`config.mk`:
```
export PLATFORM = asap7
export DESIGN_NAME = serial_accumulator
export DESIGN_NICKNAME = d
export VERILOG_FILES = /design/src/rtl/serial_accumulator.sv
export SDC_FILE = /design/constraint.sdc
export NUM_CORES = 1
export LEC_CHECK = 0
export BUFFER_PORTS_ARGS = -buffer_cell BUFx3_ASAP7_75t_R
export CAP_MARGIN = 20
export CELL_PAD_IN_SITES_DETAIL_PLACEMENT = 0
export CELL_PAD_IN_SITES_GLOBAL_PLACEMENT = 1
export CORE_MARGIN = 1
export CORE_UTILIZATION = 40
export CORNER = WC
export DETAILED_ROUTE_END_ITERATION = 8
export GPL_TIMING_DRIVEN = 1
export PLACE_DENSITY_LB_ADDON = 0.1
export SYNTH_ARGS = -nofsm -noshare
export SYNTH_HDL_FRONTEND = slang
export SYNTH_SLANG_ARGS = --single-unit
```
`constraint.sdc`:
```
# times in ps, capacitances in fF
create_clock -name clk -period 435 [get_ports clk]
set_clock_uncertainty 20 [all_clocks]
set_input_delay 87 -clock clk [delete_from_list [all_inputs] [get_ports clk]]
set_output_delay 87 -clock clk [all_outputs]
set_load 5 [all_outputs]
```
`src/rtl/serial_accumulator.sv`:
```
// Bit-serial accumulator: WIDTH-bit A register, LSB-first serial add/sub/inc with
// optional ones'-complement end-around carry, plus single-cycle load/shift/clear.
module serial_accumulator #(
    parameter int WIDTH     = 16,
    parameter bit ONES_COMP = 1'b1
) (
    input  logic             clk,
    input  logic             rst,
    input  logic             start,
    input  logic [2:0]       op,
    input  logic [WIDTH-1:0] bus_in,
    input  logic             carry_in,
    output logic             ready,
    output logic             busy,
    output logic             done,
    output logic [WIDTH-1:0] acc_out,
    output logic             carry_out,
    output logic             overflow
);

    localparam int CW = (WIDTH > 1) ? $clog2(WIDTH) : 1;

    localparam logic [2:0] OP_LOAD  = 3'd0;
    localparam logic [2:0] OP_ADD   = 3'd1;
    localparam logic [2:0] OP_SUB   = 3'd2;
    localparam logic [2:0] OP_INC   = 3'd3;
    localparam logic [2:0] OP_SHL   = 3'd4;
    localparam logic [2:0] OP_SHR   = 3'd5;
    localparam logic [2:0] OP_CLEAR = 3'd6;
    localparam logic [2:0] OP_NOP   = 3'd7;

    typedef enum logic [1:0] {
        IDLE = 2'd0,
        ADD  = 2'd1,
        EAC  = 2'd2
    } state_t;

    state_t           state;
    logic [WIDTH-1:0] a_reg;
    logic [WIDTH-1:0] b_reg;
    logic             carry;
    logic [CW-1:0]    cnt;
    logic             ready_q;

    logic             sum_bit;
    logic             maj;
    logic             last_bit;
    logic [WIDTH-1:0] a_next;
    logic [WIDTH-1:0] a_shl;
    logic [WIDTH-1:0] a_shr;

    // One full-adder slice; A rotates right so the sum bit lands in the MSB.
    assign sum_bit  = a_reg[0] ^ b_reg[0] ^ carry;
    assign maj      = (a_reg[0] & b_reg[0]) | (a_reg[0] & carry) | (b_reg[0] & carry);
    assign last_bit = (cnt == CW'(WIDTH - 1));
    assign a_next   = {sum_bit, a_reg[WIDTH-1:1]};
    assign a_shl    = {a_reg[WIDTH-2:0], 1'b0};
    assign a_shr    = {a_reg[WIDTH-1], a_reg[WIDTH-1:1]};

    assign ready = ready_q;
    assign busy  = ~ready_q;

    always_ff @(posedge clk) begin
        if (rst) begin
            state     <= IDLE;
            a_reg     <= '0;
            b_reg     <= '0;
            carry     <= 1'b0;
            cnt       <= '0;
            ready_q   <= 1'b1;
            done      <= 1'b0;
            acc_out   <= '0;
            carry_out <= 1'b0;
            overflow  <= 1'b0;
        end else begin
            done <= 1'b0;
            case (state)
                IDLE: begin
                    if (start) begin
                        case (op)
                            OP_LOAD: begin
                                a_reg   <= bus_in;
                                acc_out <= bus_in;
                                done    <= 1'b1;
                            end
                            OP_ADD, OP_SUB, OP_INC: begin
                                if (op == OP_ADD) begin
                                    b_reg <= bus_in;
                                    carry <= carry_in;
                                end else if (op == OP_SUB) begin
                                    b_reg <= ~bus_in;
                                    carry <= ~ONES_COMP;
                                end else begin
                                    b_reg <= '0;
                                    carry <= 1'b1;
                                end
                                cnt     <= '0;
                                state   <= ADD;
                                ready_q <= 1'b0;
                            end
                            OP_SHL: begin
                                a_reg   <= a_shl;
                                acc_out <= a_shl;
                                done    <= 1'b1;
                            end
                            OP_SHR: begin
                                a_reg   <= a_shr;
                                acc_out <= a_shr;
                                done    <= 1'b1;
                            end
                            OP_CLEAR: begin
                                a_reg   <= '0;
                                acc_out <= '0;
                                done    <= 1'b1;
                            end
                            default: begin
                                done <= 1'b1;
                            end
                        endcase
                    end
                end

                ADD: begin
                    a_reg <= a_next;
                    b_reg <= b_reg >> 1;
                    carry <= maj;
                    cnt   <= cnt + 1'b1;
                    if (last_bit) begin
                        carry_out <= maj;
                        overflow  <= carry ^ maj;
                        cnt       <= '0;
                        // A carry out of the MSB in ones'-complement wraps around as +1.
                        if (ONES_COMP && maj) begin
                            state <= EAC;
                            b_reg <= '0;
                            carry <= 1'b1;
                        end else begin
                            state   <= IDLE;
                            ready_q <= 1'b1;
                            acc_out <= a_next;
                            done    <= 1'b1;
                        end
                    end
                end

                EAC: begin
                    a_reg <= a_next;
                    b_reg <= b_reg >> 1;
                    carry <= maj;
                    cnt   <= cnt + 1'b1;
                    if (last_bit) begin
                        cnt     <= '0;
                        state   <= IDLE;
                        ready_q <= 1'b1;
                        acc_out <= a_next;
                        done    <= 1'b1;
                    end
                end

                default: begin
                    state   <= IDLE;
                    ready_q <= 1'b1;
                end
            endcase
        end
    end

endmodule

```
---- Word-level counts from Yosys, hierarchy flattened ----
Cells that the tools add are included.
word-level totals
  flip-flop bits (word level) ............. 59
  input port bits ......................... 23
  output and inout bits ................... 21
cells by class
  $add $sub $neg .......................... 1
  multiplexer cells ....................... 45
  reduce and logical (&&, ||, !) cells .... 14
  bitwise operators ....................... 10
  equal/unequal tests ..................... 17
operators with widths
  kind                   number
  $mux W16               9
  $pmux W16 S4           2
  $pmux W16 S3           2
  $pmux W16 S2           1
  $mux W15               2
  $mux W1                16
  $not A16 Y16           1
  $mux W4                3
  $mux W2                5
  $ne A2 B2 Y1 const B   5
  $eq A3 B3 Y1 const B   3
  $pmux W1 S3            3
  $reduce_and A3 Y1      3
  $pmux W4 S2            1
  $reduce_and A4 Y1      2
  $eq A3 B2 Y1 const B   2
  $pmux W2 S3            1
  $reduce_and A6 Y1      1
  $ne A5 B1 Y1 const B   1
  $reduce_and A5 Y1      1
  $add A4 B1 Y4 const B  1
  $eq A4 B4 Y1 const B   1
  $ne A4 B1 Y1 const B   1
  $and A1 B1 Y1          3
  other kinds (14)       17

---- Depth between registers and ports, before layout ----
Gate-level depths: netlist of the first run.
  depth after elaboration ................. 6
  mapped depth ............................ 9
  mapped depth without buffers ............ 7

---- Least setup slack after synthesis of the first run ----
No wires, ideal clock.
  path type ............................... register -> register
  from .................................... reg b_reg[0]
  to ...................................... reg acc_out[0]
  period minus slack after synthesis ...... 492.3 ps
  required time ........................... 385.0 ps
  stages on the path, launching flop included .. 10
  data arrival time ....................... 442.4 ps
  path slack .............................. -57.3 ps
  cell sequence ........................... DFFHQNx1 -> INVx1 -> FAx1 -> INVx1 -> OR2x2 -> AO21x1 -> BUFx6f -> BUFx12f -> OR5x1 -> OAI21x1
on the way
  word-level cells in the longest chain between the ends .. 5
  elaborated cells on any way between the ends .. 6
ends and longest elaborated chain
  element                        RTL line  text
  from (decl)                    40        logic [WIDTH-1:0] b_reg;
  from (signal assigned)         88        b_reg <= bus_in;
  from (signal assigned)         91        b_reg <= ~bus_in;
  from (signal assigned)         125       b_reg <= b_reg >> 1;
  $and A1 B1 Y1                  54        assign maj = (a_reg[0] & b_reg[0]) | (a_reg[0] & carry) | (b_reg[0] & carry);
  $or A1 B1 Y1                   54
  $or A1 B1 Y1 *                 54
  $ne A2 B2 Y1 (no line) *       --
  $reduce_and A6 Y1 (no line) *  --
  to (signal assigned)           83        acc_out <= bus_in;
  to (signal assigned)           103       acc_out <= a_shl;
  to (signal assigned)           108       acc_out <= a_shr;
  to (decl)                      16        output logic [WIDTH-1:0] acc_out,
Every way passes the cells marked *; elsewhere a longest branch is shown, timed or not.
A chain may end at the register's enable or synchronous reset.

---- Worst setup path after layout of the first run ----
  from .................................... reg carry
  to ...................................... reg acc_out[9]
on the way
  word-level cells in the longest chain between the ends .. 5
  elaborated cells on any way between the ends .. 6
ends and longest elaborated chain
  element                        RTL line  text
  from (decl)                    41        logic carry;
  from (signal assigned)         89        carry <= carry_in;
  from (signal assigned)         92        carry <= ~ONES_COMP;
  from (signal assigned)         126       carry <= maj;
  $and A1 B1 Y1                  54
  $or A1 B1 Y1                   54
  $or A1 B1 Y1 *                 54
  $ne A2 B2 Y1 (no line) *       --
  $reduce_and A6 Y1 (no line) *  --
Marks and branches as above.

==> qor.yml, run 1 <==
cts.clk_slew.worst_paths_ps: 33
yosys.area_share.simple: 0.195
synthesis.area_um2: 58.5
yosys.area_share.adder: 0.00573
drive_above_1_share: 0.359
drt_wl_total_um: 1380
worstPathRequired_ps: 503
first_global_vias: 4566
clock-sinks: 59
placed_cells: 622
root_buffer: "BUFx4"
grt_usage: 0.0880
synth-compound-area-share: 0.379
finalCritPeriodShare: 0.996
fin_cells: 640
finalNetCount: 571
yosys-top-cells-area: "DFFHQNx1 29%, AO21x1 9.4%, OA211x2 8.2%"
cts_buffer_depth: 2
whs_ps: 28.4
worst_ep_arrival_time_ps: 502
setup-tns-final_ps: 0
syn_inst: 500
cp-endpoint: "acc_out[9]"
critPathKind: "reg -> reg"
dieArea_um2: 199
synth_comb_area_leader: "compound AO/OA/AOI/OAI gates"
maxSlewViolCount: 0
synth.largest_area_cell: "DFFHQNx1"
dr.max_layer_used: "M5"
wl_m2_um: 572
viasPerCell: 7.24
fmax_mhz: 2310
r2r_start: "carry"
final_cell_mix: "62 x INVx1, 62 x AO21x1, 59 x DFFHQNx1"
syn2layout_area_growth_pct: 15.5
dp_hpwl_um: 996
grt_start_max_net_pins: 37
slew_headroom: 0.612
synthDominantCellAreaShare: 0.294
die_height_um: 14.1
grt_setup_unrepaired: "yes"
wl_m4_um: 68
layout_min_cycle_time_ps: 433
critPathLaunchType: "flip-flop"
hold_viol_final: 0
reg2regPathDepth: 8
seq_area_frac_synth: 0.294
initial_core_util: 0.409
antenna_cells: 0
timing.rr.end: "acc_out[9]"
dr.pass1.iters: 4
final_area_um2: 67.6
cp_max_fo: 8
ys_ff_latch: 59
cts-buffers-inserted: 9
antenna_left: 0
reg2reg_slack_ps: 2
syn_area_per_cell_um2: 0.117
status: "finished clean"
h-tree-depth: 3
route.detailed.drc: 0
postPlaceCellArea_um2: 64.9
dr.first_iter.drc_count: 81
drv_cap: 0
cts_tree: "done"
dr_wl_m3_um: 698
yosys.cell_types.count: 31
clock_latency_ps: 92
synth_xor_area_frac: 0.00822
vias: 4634
end_kind: "flip-flop"
p_per_area_mw_per_mm2: 5740
gp_congestion: 0.549
rows: 44
synth_warnings: 1
tightest_slew_ps: 124
port_buffers: 43
hold_path.class: "in -> reg"
io_pins: 44
core_um2: 143
ir_worst_vdd_uv: 1900
p_total_uw: 388
finalSetupViolCount: 0
synth_nets: 524
overflow: 0
grt_pass1_wl_um: 2230
die_w_um: 14.1
crit_start: "carry"
wl_per_cell_um: 2.16
cts_hold_buf: 0
p_leak_nw: 862
## metal layers
metal,vias to the layer above,track usage
M6,0,0
M7,-,0
M3,177,0.182
M2,2553,0.201
M4,38,0.0164
M1,1866,-
M5,0,0.0260
## through the flow
step                setup slack (ps)  utilization
floorplan                      -57.0            -
global route                   -7.83        0.473
finish                          1.62        0.473
CTS                            0.163        0.471
detailed placement             -10.4        0.453
global placement               -3.24        0.453
## worst max-delay path, cell delays in order, from the launching register on
cell,delay [ps]
DFFHQNx1,88
INVx2,21
FAx1,49
INVx1,32
OR2x2,40
AO21x2,55
BUFx6f,40
OA211x2,49
AO21x1,35
## what timing repair did
item                       in CTS  in global routing
gates resized for setup         1                  4
setup endpoints to repair      15                 29
setup buffers                   1                  0
gates cloned                    0                  1
pin swaps                       1                  2
## how the worst min path moves through the flow
stage                        to  slack, ps       from  cells after the start
floorplan             b_reg[10]         61  b_reg[10]                      1
global placement      b_reg[10]         63  b_reg[10]                      1
detailed placement    b_reg[11]         64  b_reg[11]                      1
CTS                 acc_out[14]         25        rst                      3
global route        acc_out[10]         24        rst                      3
finish              acc_out[14]         28        rst                      3
## kinds of logic after synthesis
kind of cell    Yosys count
buf+inv                 116
xor+xnor                  3
fa+ha+maj                 2
simple gates            126
flops                    59
compound gates          194
## cell usage after synthesis, drive strengths merged
cell,instances
AND3,16
OA21,17
OR4,8
DFFHQN,59
BUF,53
AOI211,25
FA,1
XOR2,2
AND4,6
XNOR2,1
AOI22,2
OA211,41
OR2,5
AOI21,12
AO22,1
OR3,46
NOR2,9
AO32,12
OR5,1
OAI21,18
AO221,3
MAJ,1
AND2,18
NAND2,17
AO21,63
INV,63
## power breakdown
part	leakage, nW	internal (mW)	switching (mW)	total (mW)
combinational	656	0.0467	0.0549	0.102
clock	48.2	0.0855	0.0524	0.138
sequential	158	0.141	0.00638	0.148
total	862	0.274	0.114	0.388
## cell type report
type                            count  area (µm²)
Fill cell                         811        75.5
Multi-Input combinational cell    325        34.4
Sequential cell                    59        17.2
Timing Repair Buffer               89        8.18
Inverter                           63        2.77
Tap cell                           88        2.57
Clock buffer                       14        2.32
Clock inverter                      2       0.190
No activity file was read; power rests on OpenSTA's default activity.
==> run 2, diff against run 1 <==
--- a/config.mk
+++ b/config.mk
@@ -10,7 +10,7 @@
 export CELL_PAD_IN_SITES_DETAIL_PLACEMENT = 0
 export CELL_PAD_IN_SITES_GLOBAL_PLACEMENT = 1
 export CORE_MARGIN = 1
-export CORE_UTILIZATION = 40
+export CORE_UTILIZATION = 42
 export CORNER = WC
 export DETAILED_ROUTE_END_ITERATION = 8
 export GPL_TIMING_DRIVEN = 1
==> run 2 against run 1 <==
  * Critical path depth is the same
  * Critical path type unchanged
  * Power down 10%
  * Sequential share of layout area increased by 0.33 points
  * Largest power group unchanged
  * Die area shrank 4.1%
==> qor.yml, run 2 (synthesis results as in run 1) <==
cp_max_fo: 15  # was 8
maxSlewViolCount: 0  # unchanged
clock_latency_ps: 91  # was 92 ps
timing.rr.end: "b_reg[3]"  # was acc_out[9]
reg2regPathDepth: 8  # unchanged
core_um2: 137  # was 143 µm²
drv_cap: 0  # unchanged
grt_start_max_net_pins: 33  # was 37
hold_path.class: "in -> reg"  # unchanged
min-delay-start: "rst"  # unchanged
p_per_area_mw_per_mm2: 5210  # was 5740 mW/mm²
layout_min_cycle_time_ps: 422  # was 433 ps
initial_core_util: 0.428  # was 0.409
holdPathStages: 3  # unchanged
cts_buffer_depth: 2  # unchanged
clock-sinks: 59  # unchanged
final_util: 0.488  # was 0.473
postPlaceCellArea_um2: 64.3  # was 64.9 µm²
fin_cells: 639  # was 640
grt_pass1_wl_um: 2170  # was 2230 µm
fmax_mhz: 2370  # was 2310 MHz
antenna_left: 0  # unchanged
end_kind: "flip-flop"  # unchanged
io_pins: 44  # unchanged
viasPerCell: 7.41  # was 7.24
port_buffers: 43  # unchanged
dr.first_iter.drc_count: 110  # was 81
p_leak_nw: 834  # was 862 nW
critPathLaunchType: "flip-flop"  # unchanged
cts.clk_slew.worst_paths_ps: 31  # was 33 ps
r2r_start: "carry"  # unchanged
cp_common_cell: "OA211x2"
worst_ep_arrival_time_ps: 465  # was 502 ps
wl_per_cell_um: 2.15  # was 2.16 µm
p_total_uw: 347  # was 388 µW
reg2reg_slack_ps: 13  # was 2 ps
slowest_stage: "DFFHQNx1"  # unchanged
dp_hpwl_um: 975  # was 996 µm
root_buffer: "BUFx4"  # unchanged
cts-buffers-inserted: 9  # unchanged
max_stage_delay_ps: 88  # about the same
cts_hold_buf: 0  # unchanged
finalSetupViolCount: 0  # unchanged
die_height_um: 13.8  # was 14.1 µm
antenna_cells: 0  # unchanged
dr.pass1.iters: 4  # unchanged
multi_input_area_um2: 34.5  # was 34.4 µm²
placed_cells: 615  # was 622
final_cell_mix: "62 x INVx1, 62 x AO21x1, 59 x DFFHQNx1"  # unchanged
tightest_slew_ps: 153  # was 124 ps
dieArea_um2: 191  # was 199 µm²
cts_tree: "done"  # unchanged
first_global_vias: 4347  # was 4,566
h-tree-depth: 3  # unchanged
drt_wl_total_um: 1380  # about the same
die_w_um: 13.8  # was 14.1 µm
drive_above_1_share: 0.360  # was 0.359
whs_ps: 30.9  # was 28.4 ps
finalNetCount: 573  # was 571
gp_congestion: 0.546  # was 0.549
vias: 4733  # was 4,634
crit_chain: "INVx2 > FAx1 > BUFx3 > OA211x2 > AOI21x1 > BUFx6f > OA211x2 > AOI211x1"  # was INVx2 > FAx1 > INVx1 > OR2x2 > AO21x2 > BUFx6f > OA211x2 > AO21x1
pre_cts_ws_ps: 0.0832  # was -10.4 ps
grt_usage: 0.0889  # was 0.0880
status: "finished clean"  # unchanged
finalCritPeriodShare: 0.970  # was 0.996
setup-tns-final_ps: 0  # unchanged
overflow: 0  # unchanged
worstPathRequired_ps: 478  # was 503 ps
path_delay_family: "compound AO/OA/AOI/OAI gates"  # unchanged
ir_worst_vdd_uv: 1980  # was 1900 µV
hold_viol_final: 0  # unchanged
rows: 43  # was 44
fillers: 758  # was 811
seqCellArea_um2: 17.2  # unchanged
hold_end: "a_reg[14]"  # was acc_out[14]
syn2layout_area_growth_pct: 14.0  # was 15.5%
setup_slack_ps: 13.3  # was 1.62 ps
final_area_um2: 66.7  # was 67.6 µm²
critPathKind: "reg -> reg"  # unchanged
slew_headroom: 0.523  # was 0.612
path_buf_inv: 3  # unchanged
route.detailed.drc: 0  # unchanged
[run 2: cell count changes in the layout (fill, tap and decap cells not counted), sizes merged]
cell / previous run / this run
NOR2: 9 / 10
INV: 65 / 64
BUF: 103 / 104
[run 2: repair_timing]
item	4_1_cts	5_1_grt
pin swaps	1	1
endpoints found under the setup margin	5	31
setup buffers	0	8
gates resized for setup	0	5
cloned	0	1
[run 2: power by group]
part / leakage, nW / switching, mW / internal [mW]
registers: 158 / 0.00616 / 0.142
clock network: 27.2 / 0.0453 / 0.0499
logic: 649 / 0.0560 / 0.0477
total: 834 / 0.107 / 0.239
[run 2: worst max path at each step]
stage,slack (ps),start,cells past startpoint,endpoint
floorplan,-57,b_reg[0],9,acc_out[0]
global placement,2,b_reg[0],8,acc_out[6]
detailed placement,0.08,b_reg[0],8,acc_out[6]
CTS,-0.7,carry,8,acc_out[9]
global route,-0.1,carry,8,b_reg[3]
finish,13,carry,8,b_reg[3]
[run 2: final cells by class]
cell class | instances | area share
inverter | 63 | 0.0415
tap | 86 | 0.0376
clock inverter | 1 | 0.00109
sequential | 59 | 0.258
clock buffer | 14 | 0.0232
timing repair buffer | 90 | 0.122
multi-input combinational | 326 | 0.517
[run 2: tightest hold or removal path, cell delays in order]
cell	delay, ps
BUFx3	33
OR3x1	33
OAI21x1	11
[run 2: per-layer routing]
metal  wire length [µm]  vias to the layer above  global-route usage
M2                  568                     2587               0.199
M4                   75                       46              0.0196
M1                    -                     1870                   -
M3                  689                      230               0.182
M6                    0                        0                   0
M7                    0                        -                   0
M5                   42                        0              0.0318
==> run 3, diff against run 2 <==
--- a/config.mk
+++ b/config.mk
@@ -13,7 +13,7 @@
 export CORE_UTILIZATION = 42
 export CORNER = WC
 export DETAILED_ROUTE_END_ITERATION = 8
-export GPL_TIMING_DRIVEN = 1
+export GPL_TIMING_DRIVEN = 0
 export PLACE_DENSITY_LB_ADDON = 0.1
 export SYNTH_ARGS = -nofsm -noshare
 export SYNTH_HDL_FRONTEND = slang
==> constraint.sdc (replaced) <==
# times in ps, capacitances in fF
create_clock -name clk -period 340 [get_ports clk]
set_clock_uncertainty 20 [all_clocks]
set_input_delay 68 -clock clk [delete_from_list [all_inputs] [get_ports clk]]
set_output_delay 68 -clock clk [all_outputs]
set_load 5 [all_outputs]
==> run 3 against run 2 <==
  * The flow now finishes with violations (negative setup slack)
  * Combinational power up 50%
  * Non-clock buffer count up 51
  * Setup slack worse by 140 ps
  * Critical path depth down 1
  * Sequential share of layout area down 2.3 points
  * Worst hold slack worse by 3.4 ps
  * Largest cell class unchanged
==> qor.yml, run 3 (synthesis results as in run 1) <==
placed_cells: 627  # was 615
layout_min_cycle_time_ps: 465  # was 422 ps
dieArea_um2: 191  # unchanged
cp_max_fo: 5  # was 15
final_cell_mix: "63 x AO21x1, 59 x INVx1, 59 x DFFHQNx1"  # was 62 x INVx1, 62 x AO21x1, 59 x DFFHQNx1
fmax_mhz: 2150  # was 2370 MHz
timing.rr.end: "acc_out[0]"  # was b_reg[3]
cts-buffers-inserted: 9  # unchanged
gp_congestion: 0.558  # was 0.546
root_buffer: "BUFx4"  # unchanged
syn2layout_area_growth_pct: 25.3  # was 14.0%
wl_per_cell_um: 2.22  # was 2.15 µm
combinationalPowerShare: 0.321  # was 0.300
io_pins: 44  # unchanged
clockPowerShare: 0.290  # was 0.274
slowest_stage: "DFFHQNx1"  # unchanged
die_height_um: 13.8  # unchanged
first_global_vias: 4556  # was 4,347
slew_headroom: 0.703  # was 0.523
grt_pass1_wl_um: 2370  # was 2170 µm
crit_start: "cnt[2]"  # was carry
viasPerCell: 7.39  # was 7.41
finalNetCount: 623  # was 573
fin_cells: 688  # was 639
clock-sinks: 59  # unchanged
h-tree-depth: 3  # unchanged
vias: 5083  # was 4,733
max_stage_delay_ps: 100  # was 88 ps
initial_core_util: 0.428  # unchanged
cts_buffer_depth: 2  # unchanged
cts_tree: "done"  # unchanged
rows: 43  # unchanged
worstPathRequired_ps: 391  # was 478 ps
die_w_um: 13.8  # unchanged
overflow: 0  # unchanged
grt_usage: 0.0985  # was 0.0889
drv_cap: 0  # unchanged
final_util: 0.537  # was 0.488
p_sw_uw: 144  # was 107 µW
drive_above_1_share: 0.424  # was 0.360
reg2regPathDepth: 7  # was 8
swShare: 0.295  # was 0.309
clock_latency_ps: 91  # about the same
grt_setup_unrepaired: "yes"
p_int_uw: 343  # was 239 µW
drt_wl_total_um: 1530  # was 1380 µm
hold_path.class: "in -> reg"  # unchanged
fillers: 778  # was 758
worst_ep_arrival_time_ps: 515  # was 465 ps
hold_viol_final: 0  # unchanged
end_kind: "flip-flop"  # unchanged
p_leak_nw: 1000  # was 834 nW
cts.clk_slew.worst_paths_ps: 31  # about the same
cp-endpoint: "acc_out[0]"  # was b_reg[3]
core_um2: 137  # unchanged
antenna_left: 0  # unchanged
dr.pass1.iters: 3  # was 4
antenna_cells: 0  # unchanged
setup-tns-final_ps: -5006  # was 0 ps
crit_chain: "OR4x2 > OR2x2 > AO21x1 > BUFx6f > BUFx12f > OR5x1 > OAI21x1"  # was INVx2 > FAx1 > BUFx3 > OA211x2 > AOI21x1 > BUFx6f > OA211x2 > AOI211x1
reg2reg_slack_ps: -125  # was 13 ps
pwr-share-seq: 0.388  # was 0.426
dr.first_iter.drc_count: 104  # was 110
r2r_start: "cnt[2]"  # was carry
tightest_slew_ps: 94.9  # was 153 ps
pre_cts_ws_ps: -188  # was 0.0832 ps
finalCritPeriodShare: 1.37  # was 0.970
grt_start_max_net_pins: 11  # was 33
critPathKind: "reg -> reg"  # unchanged
setup_slack_ps: -125  # was 13.3 ps
port_buffers: 41  # was 43
ir_worst_vdd_uv: 2750  # was 1980 µV
dp_hpwl_um: 1080  # was 975 µm
route.detailed.drc: 0  # unchanged
maxSlewViolCount: 0  # unchanged
violations: "negative setup slack"
p_per_area_mw_per_mm2: 6640  # was 5210 mW/mm²
critPathLaunchType: "flip-flop"  # unchanged
mostFrequentLayoutCell: "AO21x1"
finalSetupViolCount: 57  # was 0
p_total_uw: 487  # was 347 µW
status: "complete, but fails checks"  # was finished clean
## run 3: cell types whose count changed in the layout (fill, tap and decap cells not counted), moves of 2 or more
cell,previous run,this run
BUFx12f,0,5
INVx1,62,59
NAND2x2,0,5
INVx2,1,4
BUFx2,30,51
BUFx6f,10,27
AND2x4,0,2
AND2x2,18,16
BUFx3,51,57
NAND2x1,17,12
## run 3: cell type report
cell class | count | area, µm² | area share
timing repair buffer | 97 | 9.43 | 0.129
buffer | 44 | 4.71 | 0.0642
clock buffer | 14 | 1.91 | 0.0260
sequential | 59 | 17.2 | 0.235
inverter | 63 | 2.81 | 0.0384
tap | 86 | 2.51 | 0.0342
multi-input combinational | 325 | 34.8 | 0.474
## run 3: worst min-delay path by stage
stage                   to  slack [ps]  startpoint  cells after the start
2_1_floorplan    b_reg[10]          61   b_reg[10]                      1
3_3_place_gp     b_reg[13]          63   b_reg[13]                      1
3_5_place_dp     b_reg[12]          64   b_reg[12]                      1
4_1_cts        acc_out[10]          24         rst                      4
5_1_grt        acc_out[10]          24         rst                      4
6_report       acc_out[10]          28         rst                      4
## run 3: power by group through the flow
stage	clock [mW]	combinational, mW	sequential (mW)
6_report	0.141	0.156	0.189
2_1_floorplan	0	0.106	0.194
3_5_place_dp	0	0.133	0.195
3_3_place_gp	0	0.133	0.195
5_1_grt	0.150	0.163	0.190
4_1_cts	0.144	0.153	0.189
## run 3: what timing repair did
action                     in CTS  in global routing
pin swaps                      33                 16
hold buffers                    0                  0
setup endpoints to repair      58                 58
setup buffers                  36                 14
gates resized for setup        44                  8
cloned                          6                  0
## run 3: metrics by stage
| step | hold slack (ps) | area [µm²] |
|---|---|---|
| 3_5_place_dp | 63.5 | 65.5 |
| 6_report | 27.5 | 73.4 |
| 2_1_floorplan | 60.7 | 59.4 |
| 3_3_place_gp | 63.3 | 65.5 |
| 5_1_grt | 24.2 | 73.4 |
| 4_1_cts | 24.4 | 72.2 |
## run 3: layer usage
metal	wire [µm]	GRT usage	vias to the layer above
M1	-	-	1968
M2	618	0.230	2777
M3	777	0.200	296
M4	98	0.0177	42
M5	35	0.0312	0
M6	0	0	0
M7	0	0	-
## run 3: critical path, delay by kind of cell, from the launching register on
kind,cells,cell delay (ps)
AO/OA/AOI/OAI,2,55
buffers and inverters,2,62
flip-flops,1,100
AND/OR/NAND/NOR,3,205
